===== config.mk =====
export PLATFORM = asap7
export DESIGN_NAME = fifo_drain_ctrl
export DESIGN_NICKNAME = d
export VERILOG_FILES = /design/src/rtl/fifo_pkg.sv /design/src/rtl/fifo_drain_skid_buf.sv /design/src/rtl/fifo_drain_ctrl.sv
export SDC_FILE = /design/constraint.sdc
export NUM_CORES = 1
export LEC_CHECK = 0
export BUFFER_PORTS_ARGS = -buffer_cell BUFx2_ASAP7_75t_R
export CORE_ASPECT_RATIO = 0.6
export CORE_MARGIN = 2
export CORE_UTILIZATION = 30
export CORNER = BC
export CTS_BUF_LIST = BUFx16f_ASAP7_75t_R
export CTS_CLUSTER_SIZE = 28
export DETAILED_ROUTE_END_ITERATION = 16
export PLACE_DENSITY_LB_ADDON = 0.25
export SLEW_MARGIN = 20
export SYNTH_ARGS = -nofsm -noshare
export SYNTH_HDL_FRONTEND = slang
export SYNTH_HIERARCHICAL = 1
export SYNTH_MINIMUM_KEEP_SIZE = 0
export SYNTH_SLANG_ARGS = --single-unit
export TNS_END_PERCENT = 20

===== constraint.sdc =====
# times in ps, capacitances in fF
create_clock -name clk -period 190 [get_ports clk]
set_input_delay 38 -clock clk [delete_from_list [all_inputs] [get_ports clk]]
set_output_delay 38 -clock clk [all_outputs]
set_load 2 [all_outputs]

===== src/rtl/fifo_pkg.sv =====
// Shared definitions for the FIFO drain stage: default sizes, the data word type
// and the pointer/occupancy width helper.
package fifo_pkg;

    localparam int DATA_WIDTH_DEF = 8;
    localparam int SKID_DEPTH_DEF = 2;
    localparam int CNT_WIDTH_DEF  = 16;

    typedef logic [DATA_WIDTH_DEF-1:0] data_t;

    // Bits needed to index 'depth' entries; never less than one bit.
    function automatic int ptr_width(input int depth);
        if (depth > 2) begin
            return $clog2(depth);
        end else begin
            return 1;
        end
    endfunction

endpackage


===== src/rtl/fifo_drain_skid_buf.sv =====
// Circular skid buffer that catches FIFO read data one cycle after the strobe and
// presents the head entry with zero latency.
module fifo_drain_skid_buf
    import fifo_pkg::*;
#(
    parameter  int DATA_WIDTH = DATA_WIDTH_DEF,
    parameter  int SKID_DEPTH = SKID_DEPTH_DEF,
    localparam int PTR_W      = ptr_width(SKID_DEPTH),
    localparam int OCC_W      = ptr_width(SKID_DEPTH + 1)
) (
    input  logic                  clk,
    input  logic                  reset,
    input  logic                  i_wr,
    input  logic [DATA_WIDTH-1:0] i_wdata,
    input  logic                  i_pop,
    input  logic                  i_clr,
    output logic [OCC_W-1:0]      o_occ,
    output logic [DATA_WIDTH-1:0] o_data
);

    logic [DATA_WIDTH-1:0] r_buf [SKID_DEPTH];
    logic [PTR_W-1:0]      r_head;
    logic [PTR_W-1:0]      r_tail;
    logic [OCC_W-1:0]      r_occ;

    function automatic logic [PTR_W-1:0] ptr_inc(input logic [PTR_W-1:0] p);
        if (p == PTR_W'(SKID_DEPTH - 1)) begin
            return {PTR_W{1'b0}};
        end else begin
            return p + PTR_W'(1);
        end
    endfunction

    // Storage, pointers and occupancy; clear drops contents but keeps the array.
    always_ff @(posedge clk or negedge reset) begin
        if (!reset) begin
            r_head <= {PTR_W{1'b0}};
            r_tail <= {PTR_W{1'b0}};
            r_occ  <= {OCC_W{1'b0}};
            for (int i = 0; i < SKID_DEPTH; i++) begin
                r_buf[i] <= {DATA_WIDTH{1'b0}};
            end
        end else if (i_clr) begin
            r_head <= {PTR_W{1'b0}};
            r_tail <= {PTR_W{1'b0}};
            r_occ  <= {OCC_W{1'b0}};
        end else begin
            if (i_wr) begin
                r_buf[r_tail] <= i_wdata;
                r_tail        <= ptr_inc(r_tail);
            end
            if (i_pop) begin
                r_head <= ptr_inc(r_head);
            end
            case ({i_wr, i_pop})
                2'b10:   r_occ <= r_occ + OCC_W'(1);
                2'b01:   r_occ <= r_occ - OCC_W'(1);
                default: r_occ <= r_occ;
            endcase
        end
    end

    assign o_occ  = r_occ;
    assign o_data = r_buf[r_head];

endmodule


===== src/rtl/fifo_drain_ctrl.sv =====
// FIFO consumer: issues read strobes with credit for buffered plus in-flight words,
// drives the skid buffer, and counts beats accepted by the downstream sink.
module fifo_drain_ctrl
    import fifo_pkg::*;
#(
    parameter int DATA_WIDTH = DATA_WIDTH_DEF,
    parameter int SKID_DEPTH = SKID_DEPTH_DEF,
    parameter int CNT_WIDTH  = CNT_WIDTH_DEF
) (
    input  logic                  clk,
    input  logic                  reset,
    input  logic                  fifo_empty,
    input  logic [DATA_WIDTH-1:0] fifo_data,
    output logic                  rd_en,
    input  logic                  flush,
    output logic                  out_valid,
    input  logic                  out_ready,
    output logic [DATA_WIDTH-1:0] out_data,
    output logic [CNT_WIDTH-1:0]  words_out
);

    localparam int OCC_W = ptr_width(SKID_DEPTH + 1);
    localparam int LVL_W = OCC_W + 1;

    logic                 r_inflight;
    logic [CNT_WIDTH-1:0] r_words_out;
    logic [OCC_W-1:0]     w_occ;
    logic [LVL_W-1:0]     w_level;
    logic                 w_pop;
    logic                 w_wr;

    assign out_valid = (w_occ != {OCC_W{1'b0}});
    assign w_pop     = out_valid & out_ready;
    assign w_wr      = r_inflight & ~flush;
    assign words_out = r_words_out;

    // Read strobe: the pop this cycle frees a slot in time for a word read now.
    always_comb begin
        rd_en   = 1'b0;
        w_level = {1'b0, w_occ} + LVL_W'(r_inflight) - LVL_W'(w_pop);
        if (reset && !fifo_empty && !flush && (w_level < LVL_W'(SKID_DEPTH))) begin
            rd_en = 1'b1;
        end else begin
            rd_en = 1'b0;
        end
    end

    // In-flight flag and accepted-beat counter; flush leaves the counter alone.
    always_ff @(posedge clk or negedge reset) begin
        if (!reset) begin
            r_inflight  <= 1'b0;
            r_words_out <= {CNT_WIDTH{1'b0}};
        end else begin
            r_inflight <= rd_en;
            if (w_pop) begin
                r_words_out <= r_words_out + CNT_WIDTH'(1);
            end else begin
                r_words_out <= r_words_out;
            end
        end
    end

    fifo_drain_skid_buf #(
        .DATA_WIDTH (DATA_WIDTH),
        .SKID_DEPTH (SKID_DEPTH)
    ) u_skid_buf (
        .clk     (clk),
        .reset   (reset),
        .i_wr    (w_wr),
        .i_wdata (fifo_data),
        .i_pop   (w_pop),
        .i_clr   (flush),
        .o_occ   (w_occ),
        .o_data  (out_data)
    );

endmodule

==> results of run 1 <==
-- per-stage QoR --
stage | util | setup TNS, ps | std cells | instance area [sq um] | worst slack [ps]
after global placement | 0.376 | 0 | 319 | 33.9 | 11.5
final | 0.398 | -7.69 | 328 | 35.9 | -7.69
after global routing | 0.398 | -34.2 | 328 | 35.9 | -13.6
after CTS | 0.397 | -6.89 | 327 | 35.8 | -6.89
after floorplan | - | 0 | 221 | 29.5 | 12.5
after detailed placement | 0.376 | 0 | 319 | 33.9 | 8.84
-- sequential cells by signal, summed over array words and instances, names as in the netlist --
signal	flops
u_skid_buf/r_tail	1
u_skid_buf/o_occ	2
words_out	16
u_skid_buf/r_head	1
u_skid_buf/r_buf	16
r_inflight	1
-- worst max-delay path, cell delays in order, from the launching register on --
cell and delay [ps]:
DFFASRHQNx1 42, INVx1 10, BUFx3 18, AOI21x1 9, AO21x1 12, AND3x1 20
BUFx3 15
-- routing by layer --
layer,up-vias,share of wire,track usage,wire [microns]
M6,0,0,0,0
M7,-,0,0,0
M1,710,-,-,-
M5,0,0.040,0.0137,21
M4,25,0.088,0.0181,46
M2,1028,0.45,0.0798,234
M3,81,0.42,0.0598,219
-- logic make-up (layout without fill, tap and decap cells) --
kind of cell,Yosys count,count (layout),synth area share
and+or+nand+nor,59,59,0.193
xor gates and xnor gates,17,17,0.100
AOI/OAI and AO/OA,32,32,0.112
buffers and inverters,39,92,0.0893
DFF,37,37,0.502
other,2,37,0.00313
-- area by class of cell --
class                   instances  area, sq um
clock buffers                   5         1.60
clock inverters                 3        0.219
fillers                       446         54.3
inverters                      32         1.46
multi-input cells             108         11.3
flip-flops and latches         37         14.0
well taps                      54         1.57
tie cells                      37         1.62
repair buffers                 52         4.04
-- layout by cell type (no fill, tap or decap) --
master | synthesis | routed
INVx3 | 1 | 2
OR2x2 | 2 | 2
NOR2x1 | 19 | 19
BUFx4f | 0 | 1
AND2x2 | 7 | 7
INVx4 | 0 | 1
AO21x1 | 15 | 15
INVx2 | 1 | 3
NAND2x1 | 9 | 9
AND4x2 | 1 | 1
OAI21x1 | 4 | 4
OA21x2 | 8 | 8
BUFx3 | 1 | 14
BUFx16f | 0 | 5
INVx1 | 30 | 29
OR3x4 | 1 | 1
XNOR2x2 | 12 | 12
OR3x2 | 1 | 2
AND3x1 | 3 | 3
BUFx2 | 2 | 37
TIEHIx1 | 2 | 37
OR3x1 | 7 | 6
OR4x1 | 8 | 8
DFFASRHQNx1 | 37 | 37
AO21x2 | 4 | 4
AOI21x1 | 1 | 1
XNOR2x1 | 5 | 5
OR5x1 | 1 | 1
-- worst paths after layout --
path	to	slack, ps	depth (start not counted)
hold reg to reg	words_out[8]	47	2
setup / recovery	rd_en	-8	6
min in group asynchronous	words_out[0]	27	2
hold / removal	r_inflight	20	2
setup reg to reg	u_skid_buf/o_occ[0]	9	8
max in group asynchronous	u_skid_buf/r_buf[0]	137	2
-- what timing repair did --
| action | 4_1_cts | 5_1_grt |
|---|---|---|
| gates resized for setup | 2 | 2 |
| setup buffers | 1 | 1 |
| setup endpoints to repair | 7 | 11 |
| pin swaps | 1 | 0 |
-- power groups by stage --
| stage | clock network (W) | logic (W) | registers (W) |
|---|---|---|---|
| after floorplan | 0 | 0.000259 | 0.000348 |
| after global placement | 0 | 0.000369 | 0.000348 |
| after detailed placement | 0 | 0.000369 | 0.000348 |
| after CTS | 0.000384 | 0.000370 | 0.000345 |
| after global routing | 0.000395 | 0.000391 | 0.000348 |
| final | 0.000378 | 0.000370 | 0.000345 |
==> metrics.cfg, run 1 <==
[run_status]
outcome = finished, violations left
violations = setup timing

[routing]
avgRoutedWirePerCell_microns = 1.59
vias = 1844
ant_nets = 0
routed_wl_microns = 522
viasPerCell = 5.62
drc = 0
drt_first_pass_iters = 3
drtIter0Drc = 39

[timing]
final_hold_viol_count = 0
whs_ps = 19.9
max_slew_margin = 0.711
min_period_ps = 198
timing.fmax_ghz = 5.06
slew_violations = 0
setup_viol = 1
worstMarginPinSlew_ps = 92.6
rsz0062_at_grt = true
final.setup.worst_slack_ps = -7.69
skew_ps = 2.39
fin_crit_sh = 1.04

[cts]
htree_levels = 2
cts_sinks = 37
clk_latency_ps = 32
clk_path_buf_depth = 2
cts_tree = built
path_clk_slew_ps = 9
cts_buffers = 5
cts_hold_buf = 0
root_buffer = BUFx16f

[synthesis]
synthFlopType = DFFASRHQNx1
synth_most_common_cell = DFFASRHQNx1
synth_top_area_cell = DFFASRHQNx1
synth_area_sq_um = 27.9
synthArstFlopShare = 1.00
yosysSeqAreaShare = 0.502
synth_warnings = 33
synth-seq-cells = 37
netlist_top_cells_area = DFFASRHQNx1 (50%), XNOR2x2 (6.9%), NOR2x1 (6.0%)
netlist.area_leader.share = 0.502
synth_cells = 186
syn_avg_cell_area_sq_um = 0.150
synth_cell_types = 27
synth_common_cells = DFFASRHQNx1 (37), INVx1 (30), NOR2x1 (19)

[placement]
routabilityCongestion = 0.507
post-dp-hpwl_microns = 394
io_buffers = 38

[grt]
grt_pass1_vias = 1728
grt.total_usage = 0.0347
grt_max_degree = 38
overflow = 0
grt_pass1_wl_microns = 837

[power_and_ir_drop]
p_per_area_nw_per_um2 = 30500
p_switching_w = 0.000337
p_seq_frac = 0.316
max-vdd-ir-drop_v = 0.00581
finalPower_w = 0.00109
power_frac_comb = 0.338
clockPowerShare = 0.346
power_switching_share = 0.309
leakage_nw = 19.4
p_int_w = 0.000755

[floorplanning]
row_count = 27
coreArea_sq_um = 90.1
die_x_microns = 16.5
ioPinCount = 39
fp.dieH_microns = 11.5
start_util = 0.310
die-area_sq_um = 189

[cells_and_area]
layout.nets = 286
n_antenna_cell = 0
layout-drive-gt1-share = 0.365
syn2layout_area_growth_pct = 28.5

[worst_setup_path]
cp-end-kind = output pin
critPathLaunch = u_skid_buf/o_occ[1]
crit_path_start_kind = flop
required_ps = 152
cp_max_fo = 4
cp.arrival_ps = 160
rr_startpoint = u_skid_buf/o_occ[1]
crit_type = reg2out

[job]
maxCapViolCount = 0

[min_path]
min-delay-start = reset
min_path_type = in2reg

Power figures use the tool's default switching activity.
==> run 2: changes to the inputs <==
Settings changed: CORE_ASPECT_RATIO 0.6 to 1.5.
==> run 2 against run 1 <==
  * The flow still finishes with violations (setup timing)
  * Global-route usage rose by 0.16 points
  * Cell count rose by 11%
  * Worst setup slack improved by 2.3 ps
  * Maximum frequency rose by 1.2%
  * Critical path depth did not move
  * Sequential share of layout area fell by 1.2 points
  * Critical path type unchanged
  * Largest power group is now combinational cells
  * Highest routed layer unchanged
==> metrics.cfg, run 2 (synthesized netlist as in run 1, its figures left out) <==
[routing]
drt_first_pass_iters = 2  ; was 3
ant_nets = 0  ; unchanged
viasPerCell = 4.84  ; was 5.62
drtIter0Drc = 46  ; was 39
vias = 1758  ; was 1844
routed_wl_microns = 525  ; was 522 microns
drc = 0  ; unchanged
avgRoutedWirePerCell_microns = 1.45  ; was 1.59 microns

[floorplanning]
die-area_sq_um = 188  ; was 189 sq um
fp.dieH_microns = 15.8  ; was 11.5 microns
die_x_microns = 11.9  ; was 16.5 microns
start_util = 0.309  ; was 0.310
coreArea_sq_um = 90.3  ; was 90.1 sq um
row_count = 43  ; was 27
ioPinCount = 39  ; unchanged

[cells_and_area]
utilization = 0.410  ; was 0.398
fin_area_sq_um = 37.0  ; was 35.9 sq um
fill_cells = 478  ; was 446
layout.nets = 289  ; was 286
finalNonFillerCells = 363  ; was 328
syn2layout_area_growth_pct = 32.6  ; was 28.5%
layout-drive-gt1-share = 0.368  ; was 0.365
final_cell_mix = BUFx2 (37), DFFASRHQNx1 (37), TIEHIx1 (37)  ; unchanged
n_antenna_cell = 0  ; unchanged

[cts]
htree_levels = 2  ; unchanged
cts_buffers = 5  ; unchanged
clk_path_buf_depth = 2  ; unchanged
cts_hold_buf = 0  ; unchanged
path_clk_slew_ps = 8  ; was 9 ps
cts_sinks = 37  ; unchanged
clk_latency_ps = 31  ; was 32 ps
root_buffer = BUFx16f  ; unchanged
cts_tree = built  ; unchanged

[timing]
max_slew_margin = 0.708  ; was 0.711
setup_viol = 1  ; unchanged
worstMarginPinSlew_ps = 93.4  ; was 92.6 ps
skew_ps = 1.98  ; was 2.39 ps
fin_crit_sh = 1.03  ; was 1.04
min_period_ps = 195  ; was 198 ps
slew_violations = 0  ; unchanged
final.setup.worst_slack_ps = -5.38  ; was -7.69 ps
timing.fmax_ghz = 5.12  ; was 5.06 GHz
rsz0062_at_grt = true  ; unchanged
final_hold_viol_count = 0  ; unchanged

[placement]
post-dp-hpwl_microns = 393  ; was 394 microns
routabilityCongestion = 0.526  ; was 0.507
io_buffers = 38  ; unchanged
dp.cells = 350  ; was 319
placed_cell_area_sq_um = 34.7  ; was 33.9 sq um

[worst_setup_path]
cpLargestDelayFamily = buffers and inverters  ; unchanged
crit_top_cell = BUFx3  ; unchanged
crit_type = reg2out  ; unchanged
cp_slowest_cell = DFFASRHQNx1  ; unchanged
cp_max_fo = 4  ; unchanged
cp.arrival_ps = 157  ; was 160 ps
cp-end-kind = output pin  ; unchanged
crit_path_start_kind = flop  ; unchanged
slowest_delay_ps = 41  ; was 42 ps
worst-path-buf-inv = 3  ; unchanged
cp_cell_sequence = INVx1 -> BUFx3 -> AOI21x1 -> AO21x1 -> AND3x1 -> BUFx3  ; unchanged
required_ps = 152  ; about the same

[grt]
grt_max_degree = 38  ; unchanged
grt.total_usage = 0.0364  ; was 0.0347
grt_pass1_wl_microns = 864  ; was 837 microns
overflow = 0  ; unchanged
grt_pass1_vias = 1735  ; was 1728

[run_status]
outcome = finished, violations left  ; unchanged
violations = setup timing  ; unchanged

[power_and_ir_drop]
p_per_area_nw_per_um2 = 29400  ; was 30500 nW/um^2
max-vdd-ir-drop_v = 0.00819  ; was 0.00581 V
leakage_nw = 19.6  ; was 19.4 nW
finalPower_w = 0.00109  ; about the same

[job]
maxCapViolCount = 0  ; unchanged

[min_path]
min_path_type = in2reg  ; unchanged

## run 2: cell types whose count changed in the layout (fill, tap and decap cells not counted), sizes merged
cell  before  now
BUF       57   60
## run 2: worst register-to-register path: stages (launching register included)
cell and delay, ps:
DFFASRHQNx1 44, INVx2 11, BUFx3 14, OAI21x1 15
OR3x2 40, OR3x4 39, XNOR2x1 9
## run 2: area by class of cell
| class | count | area (sq um) | area share |
|---|---|---|---|
| clock buffer | 5 | 1.60 | 0.0433 |
| clock inverter | 3 | 0.160 | 0.00433 |
| inverter | 32 | 1.46 | 0.0394 |
| multi-input combinational | 108 | 11.3 | 0.306 |
| sequential | 37 | 14.0 | 0.379 |
| tap | 86 | 2.51 | 0.0677 |
| tie | 37 | 1.62 | 0.0437 |
| timing repair buffer | 55 | 4.33 | 0.117 |
## run 2: stage by stage
| step | setup slack (ps) | hold WS, ps | TNS (ps) |
|---|---|---|---|
| finish | -5.38 | 21.2 | -5.38 |
| global route | -13.3 | 20.7 | -16.2 |
| CTS | -5.15 | 19.9 | -5.15 |
| detailed placement | 7.41 | 45.9 | 0 |
| global placement | 11.2 | 46.0 | 0 |
| floorplan | 12.5 | 21.1 | 0 |
## run 2: per-layer routing
layer | track usage | up-vias | wire length (microns)
M7 | 0 | - | 0
M6 | 0 | 0 | 0
M5 | 0.0205 | 0 | 35
M4 | 0.0151 | 26 | 39
M3 | 0.0730 | 55 | 261
M2 | 0.0696 | 961 | 189
M1 | - | 716 | -
## run 2: path summary, 6_finish.rpt
path / startpoint / slack [ps] / to / cells past startpoint
worst max register to register: u_skid_buf/o_occ[0] / 4 / words_out[10] / 6
worst max-delay path: u_skid_buf/o_occ[1] / -5 / rd_en / 6
max in group asynchronous: reset / 138 / u_skid_buf/r_buf[14] / 2
min in group asynchronous: reset / 30 / r_inflight / 2
worst min register to register: words_out[8] / 46 / words_out[8] / 2
worst min-delay path: fifo_data[6] / 21 / u_skid_buf/r_buf[14] / 2
## run 2: power by group
| part | switching, W | total, W | internal (W) |
|---|---|---|---|
| Sequential | 0.0000389 | 0.000343 | 0.000304 |
| Combinational | 0.000168 | 0.000380 | 0.000211 |
| Clock | 0.000124 | 0.000367 | 0.000244 |
## run 2: repair_timing
item,in CTS,in global routing
resized for setup,4,1
setup endpoints to repair,1,5
pin swaps,1,3
setup buffers,4,1
==> run 3: changes to the inputs <==
Settings changed: GPL_TIMING_DRIVEN set to 0.
==> run 3 against run 2 <==
  * The flow now finishes without violations
  * Sequential cell count unchanged
  * Combinational power decreased by 4%
  * Non-clock buffer count fell by 7
  * Critical path type unchanged
  * Largest power group unchanged
==> metrics.cfg, run 3 (synthesized netlist as in run 1, its figures left out) <==
[timing]
timing.setup.tns_ps = 0  ; was -5.38 ps
timing.fmax_ghz = 5.31  ; was 5.12 GHz
final_hold_viol_count = 0  ; unchanged
setup_viol = 0  ; was 1
min_period_ps = 188  ; was 195 ps
max_slew_margin = 0.603  ; was 0.708
worstMarginPinSlew_ps = 127  ; was 93.4 ps
rsz0062_at_grt = true  ; unchanged
whs_ps = 21.9  ; was 21.2 ps
skew_ps = 1.39  ; was 1.98 ps
slew_violations = 0  ; unchanged
fin_crit_sh = 0.990  ; was 1.03

[cts]
cts_buffers = 5  ; unchanged
cts_tree = built  ; unchanged
htree_levels = 2  ; unchanged
root_buffer = BUFx16f  ; unchanged
cts_sinks = 37  ; unchanged
clk_path_buf_depth = 2  ; unchanged
path_clk_slew_ps = 7  ; was 8 ps
cts_hold_buf = 0  ; unchanged
clk_latency_ps = 31  ; about the same

[cells_and_area]
fill_cells = 475  ; was 478
final_cell_mix = BUFx2 (37), DFFASRHQNx1 (37), TIEHIx1 (37)  ; unchanged
multi_input_comb_area_sq_um = 11.3  ; about the same
layout-drive-gt1-share = 0.346  ; was 0.368
seq_area_sq_um = 14.0  ; unchanged
fin_area_sq_um = 37.0  ; about the same
utilization = 0.410  ; about the same
n_antenna_cell = 0  ; unchanged
layout.nets = 282  ; was 289
syn2layout_area_growth_pct = 32.5  ; was 32.6%

[floorplanning]
row_count = 43  ; unchanged
die_x_microns = 11.9  ; unchanged
coreArea_sq_um = 90.3  ; unchanged
fp.dieH_microns = 15.8  ; unchanged
die-area_sq_um = 188  ; unchanged
ioPinCount = 39  ; unchanged
start_util = 0.309  ; unchanged

[min_path]
min_path_type = in2reg  ; unchanged

[placement]
placed_cell_area_sq_um = 34.7  ; unchanged
routabilityCongestion = 0.539  ; was 0.526
post-dp-hpwl_microns = 401  ; was 393 microns
io_buffers = 38  ; unchanged

[power_and_ir_drop]
finalPower_w = 0.00107  ; was 0.00109 W
power_switching_share = 0.301  ; was 0.304
p_per_area_nw_per_um2 = 29100  ; was 29400 nW/um^2
p_seq_frac = 0.326  ; was 0.315
power_frac_comb = 0.341  ; was 0.349
p_switching_w = 0.000323  ; was 0.000331 W
max-vdd-ir-drop_v = 0.0110  ; was 0.00819 V
clockPowerShare = 0.334  ; was 0.337
leakage_nw = 20.3  ; was 19.6 nW
p_int_w = 0.000752  ; was 0.000759 W

[grt]
grt_pass1_wl_microns = 874  ; was 864 microns
grt.total_usage = 0.0372  ; was 0.0364
grt_pass1_vias = 1736  ; was 1735
grt_max_degree = 39  ; was 38
overflow = 0  ; unchanged

[job]
maxCapViolCount = 0  ; unchanged

[routing]
routed_wl_microns = 531  ; was 525 microns
avgRoutedWirePerCell_microns = 1.50  ; was 1.45 microns
drtIter0Drc = 30  ; was 46
drt_first_pass_iters = 3  ; was 2
vias = 1742  ; was 1758
ant_nets = 0  ; unchanged
drc = 0  ; unchanged
viasPerCell = 4.91  ; was 4.84

[worst_setup_path]
cp.arrival_ps = 150  ; was 157 ps
r2r_slack_ps = 4  ; about the same
required_ps = 152  ; about the same
crit_path_start_kind = flop  ; unchanged
cp-end-kind = output pin  ; unchanged
crit_type = reg2out  ; unchanged
cp_max_fo = 5  ; was 4

[run_status]
outcome = finished clean  ; was finished, violations left

-- run 3: cell types whose count changed in the layout (fill, tap and decap cells not counted), sizes merged --
cell and change:
BUF -7, INV -1
-- run 3: power groups by stage --
stage                     Sequential, W  Clock (W)  Combinational [W]
after global placement         0.000352          0           0.000345
after CTS                      0.000351   0.000366           0.000373
after detailed placement       0.000353          0           0.000346
after floorplan                0.000348          0           0.000259
after global routing           0.000354   0.000375           0.000387
final                          0.000350   0.000359           0.000366
-- run 3: layout make-up --
cell class              instances  area share
flip-flops and latches         37       0.379
multi-input cells             108       0.306
repair buffers                 41      0.0855
well taps                      86      0.0678
tie cells                      37      0.0438
clock buffers                   5      0.0434
inverters                      32      0.0394
plain buffers                   7      0.0323
clock inverters                 2     0.00276
-- run 3: metrics by stage --
stage | std cells | worst slack, ps
floorplan | 221 | 12.5
global placement | 345 | -0.760
detailed placement | 345 | 0.741
CTS | 355 | 0.563
global route | 355 | -3.76
finish | 355 | 1.85
-- run 3: critical path, cell delays in order (launching register included) --
cell         delay, ps
DFFASRHQNx1         44
INVx2               13
OAI21x1             10
AO21x1              14
AND3x1              20
BUFx3               16
-- run 3: worst paths after layout --
check | startpoint | end | cells past startpoint
worst max-delay path | u_skid_buf/o_occ[0] | rd_en | 5
worst min-delay path | fifo_data[6] | u_skid_buf/r_buf[14] | 2
worst max register to register | words_out[6] | words_out[14] | 4
worst min register to register | words_out[8] | words_out[8] | 2
max in group asynchronous | reset | u_skid_buf/r_buf[15] | 1
min in group asynchronous | reset | r_inflight | 1
-- run 3: what timing repair did --
item,CTS,global route
setup buffers,3,0
endpoints found under the setup margin,10,2
resized for setup,8,0
pin swaps,0,3
-- run 3: metal layers --
layer	share of wire	vias up	wire, microns	track usage
M1	-	701	-	-
M5	0.064	0	34	0.0207
M6	0	0	0	0
M7	0	-	0	0
M2	0.35	953	188	0.0697
M4	0.075	22	40	0.0169
M3	0.50	66	267	0.0751
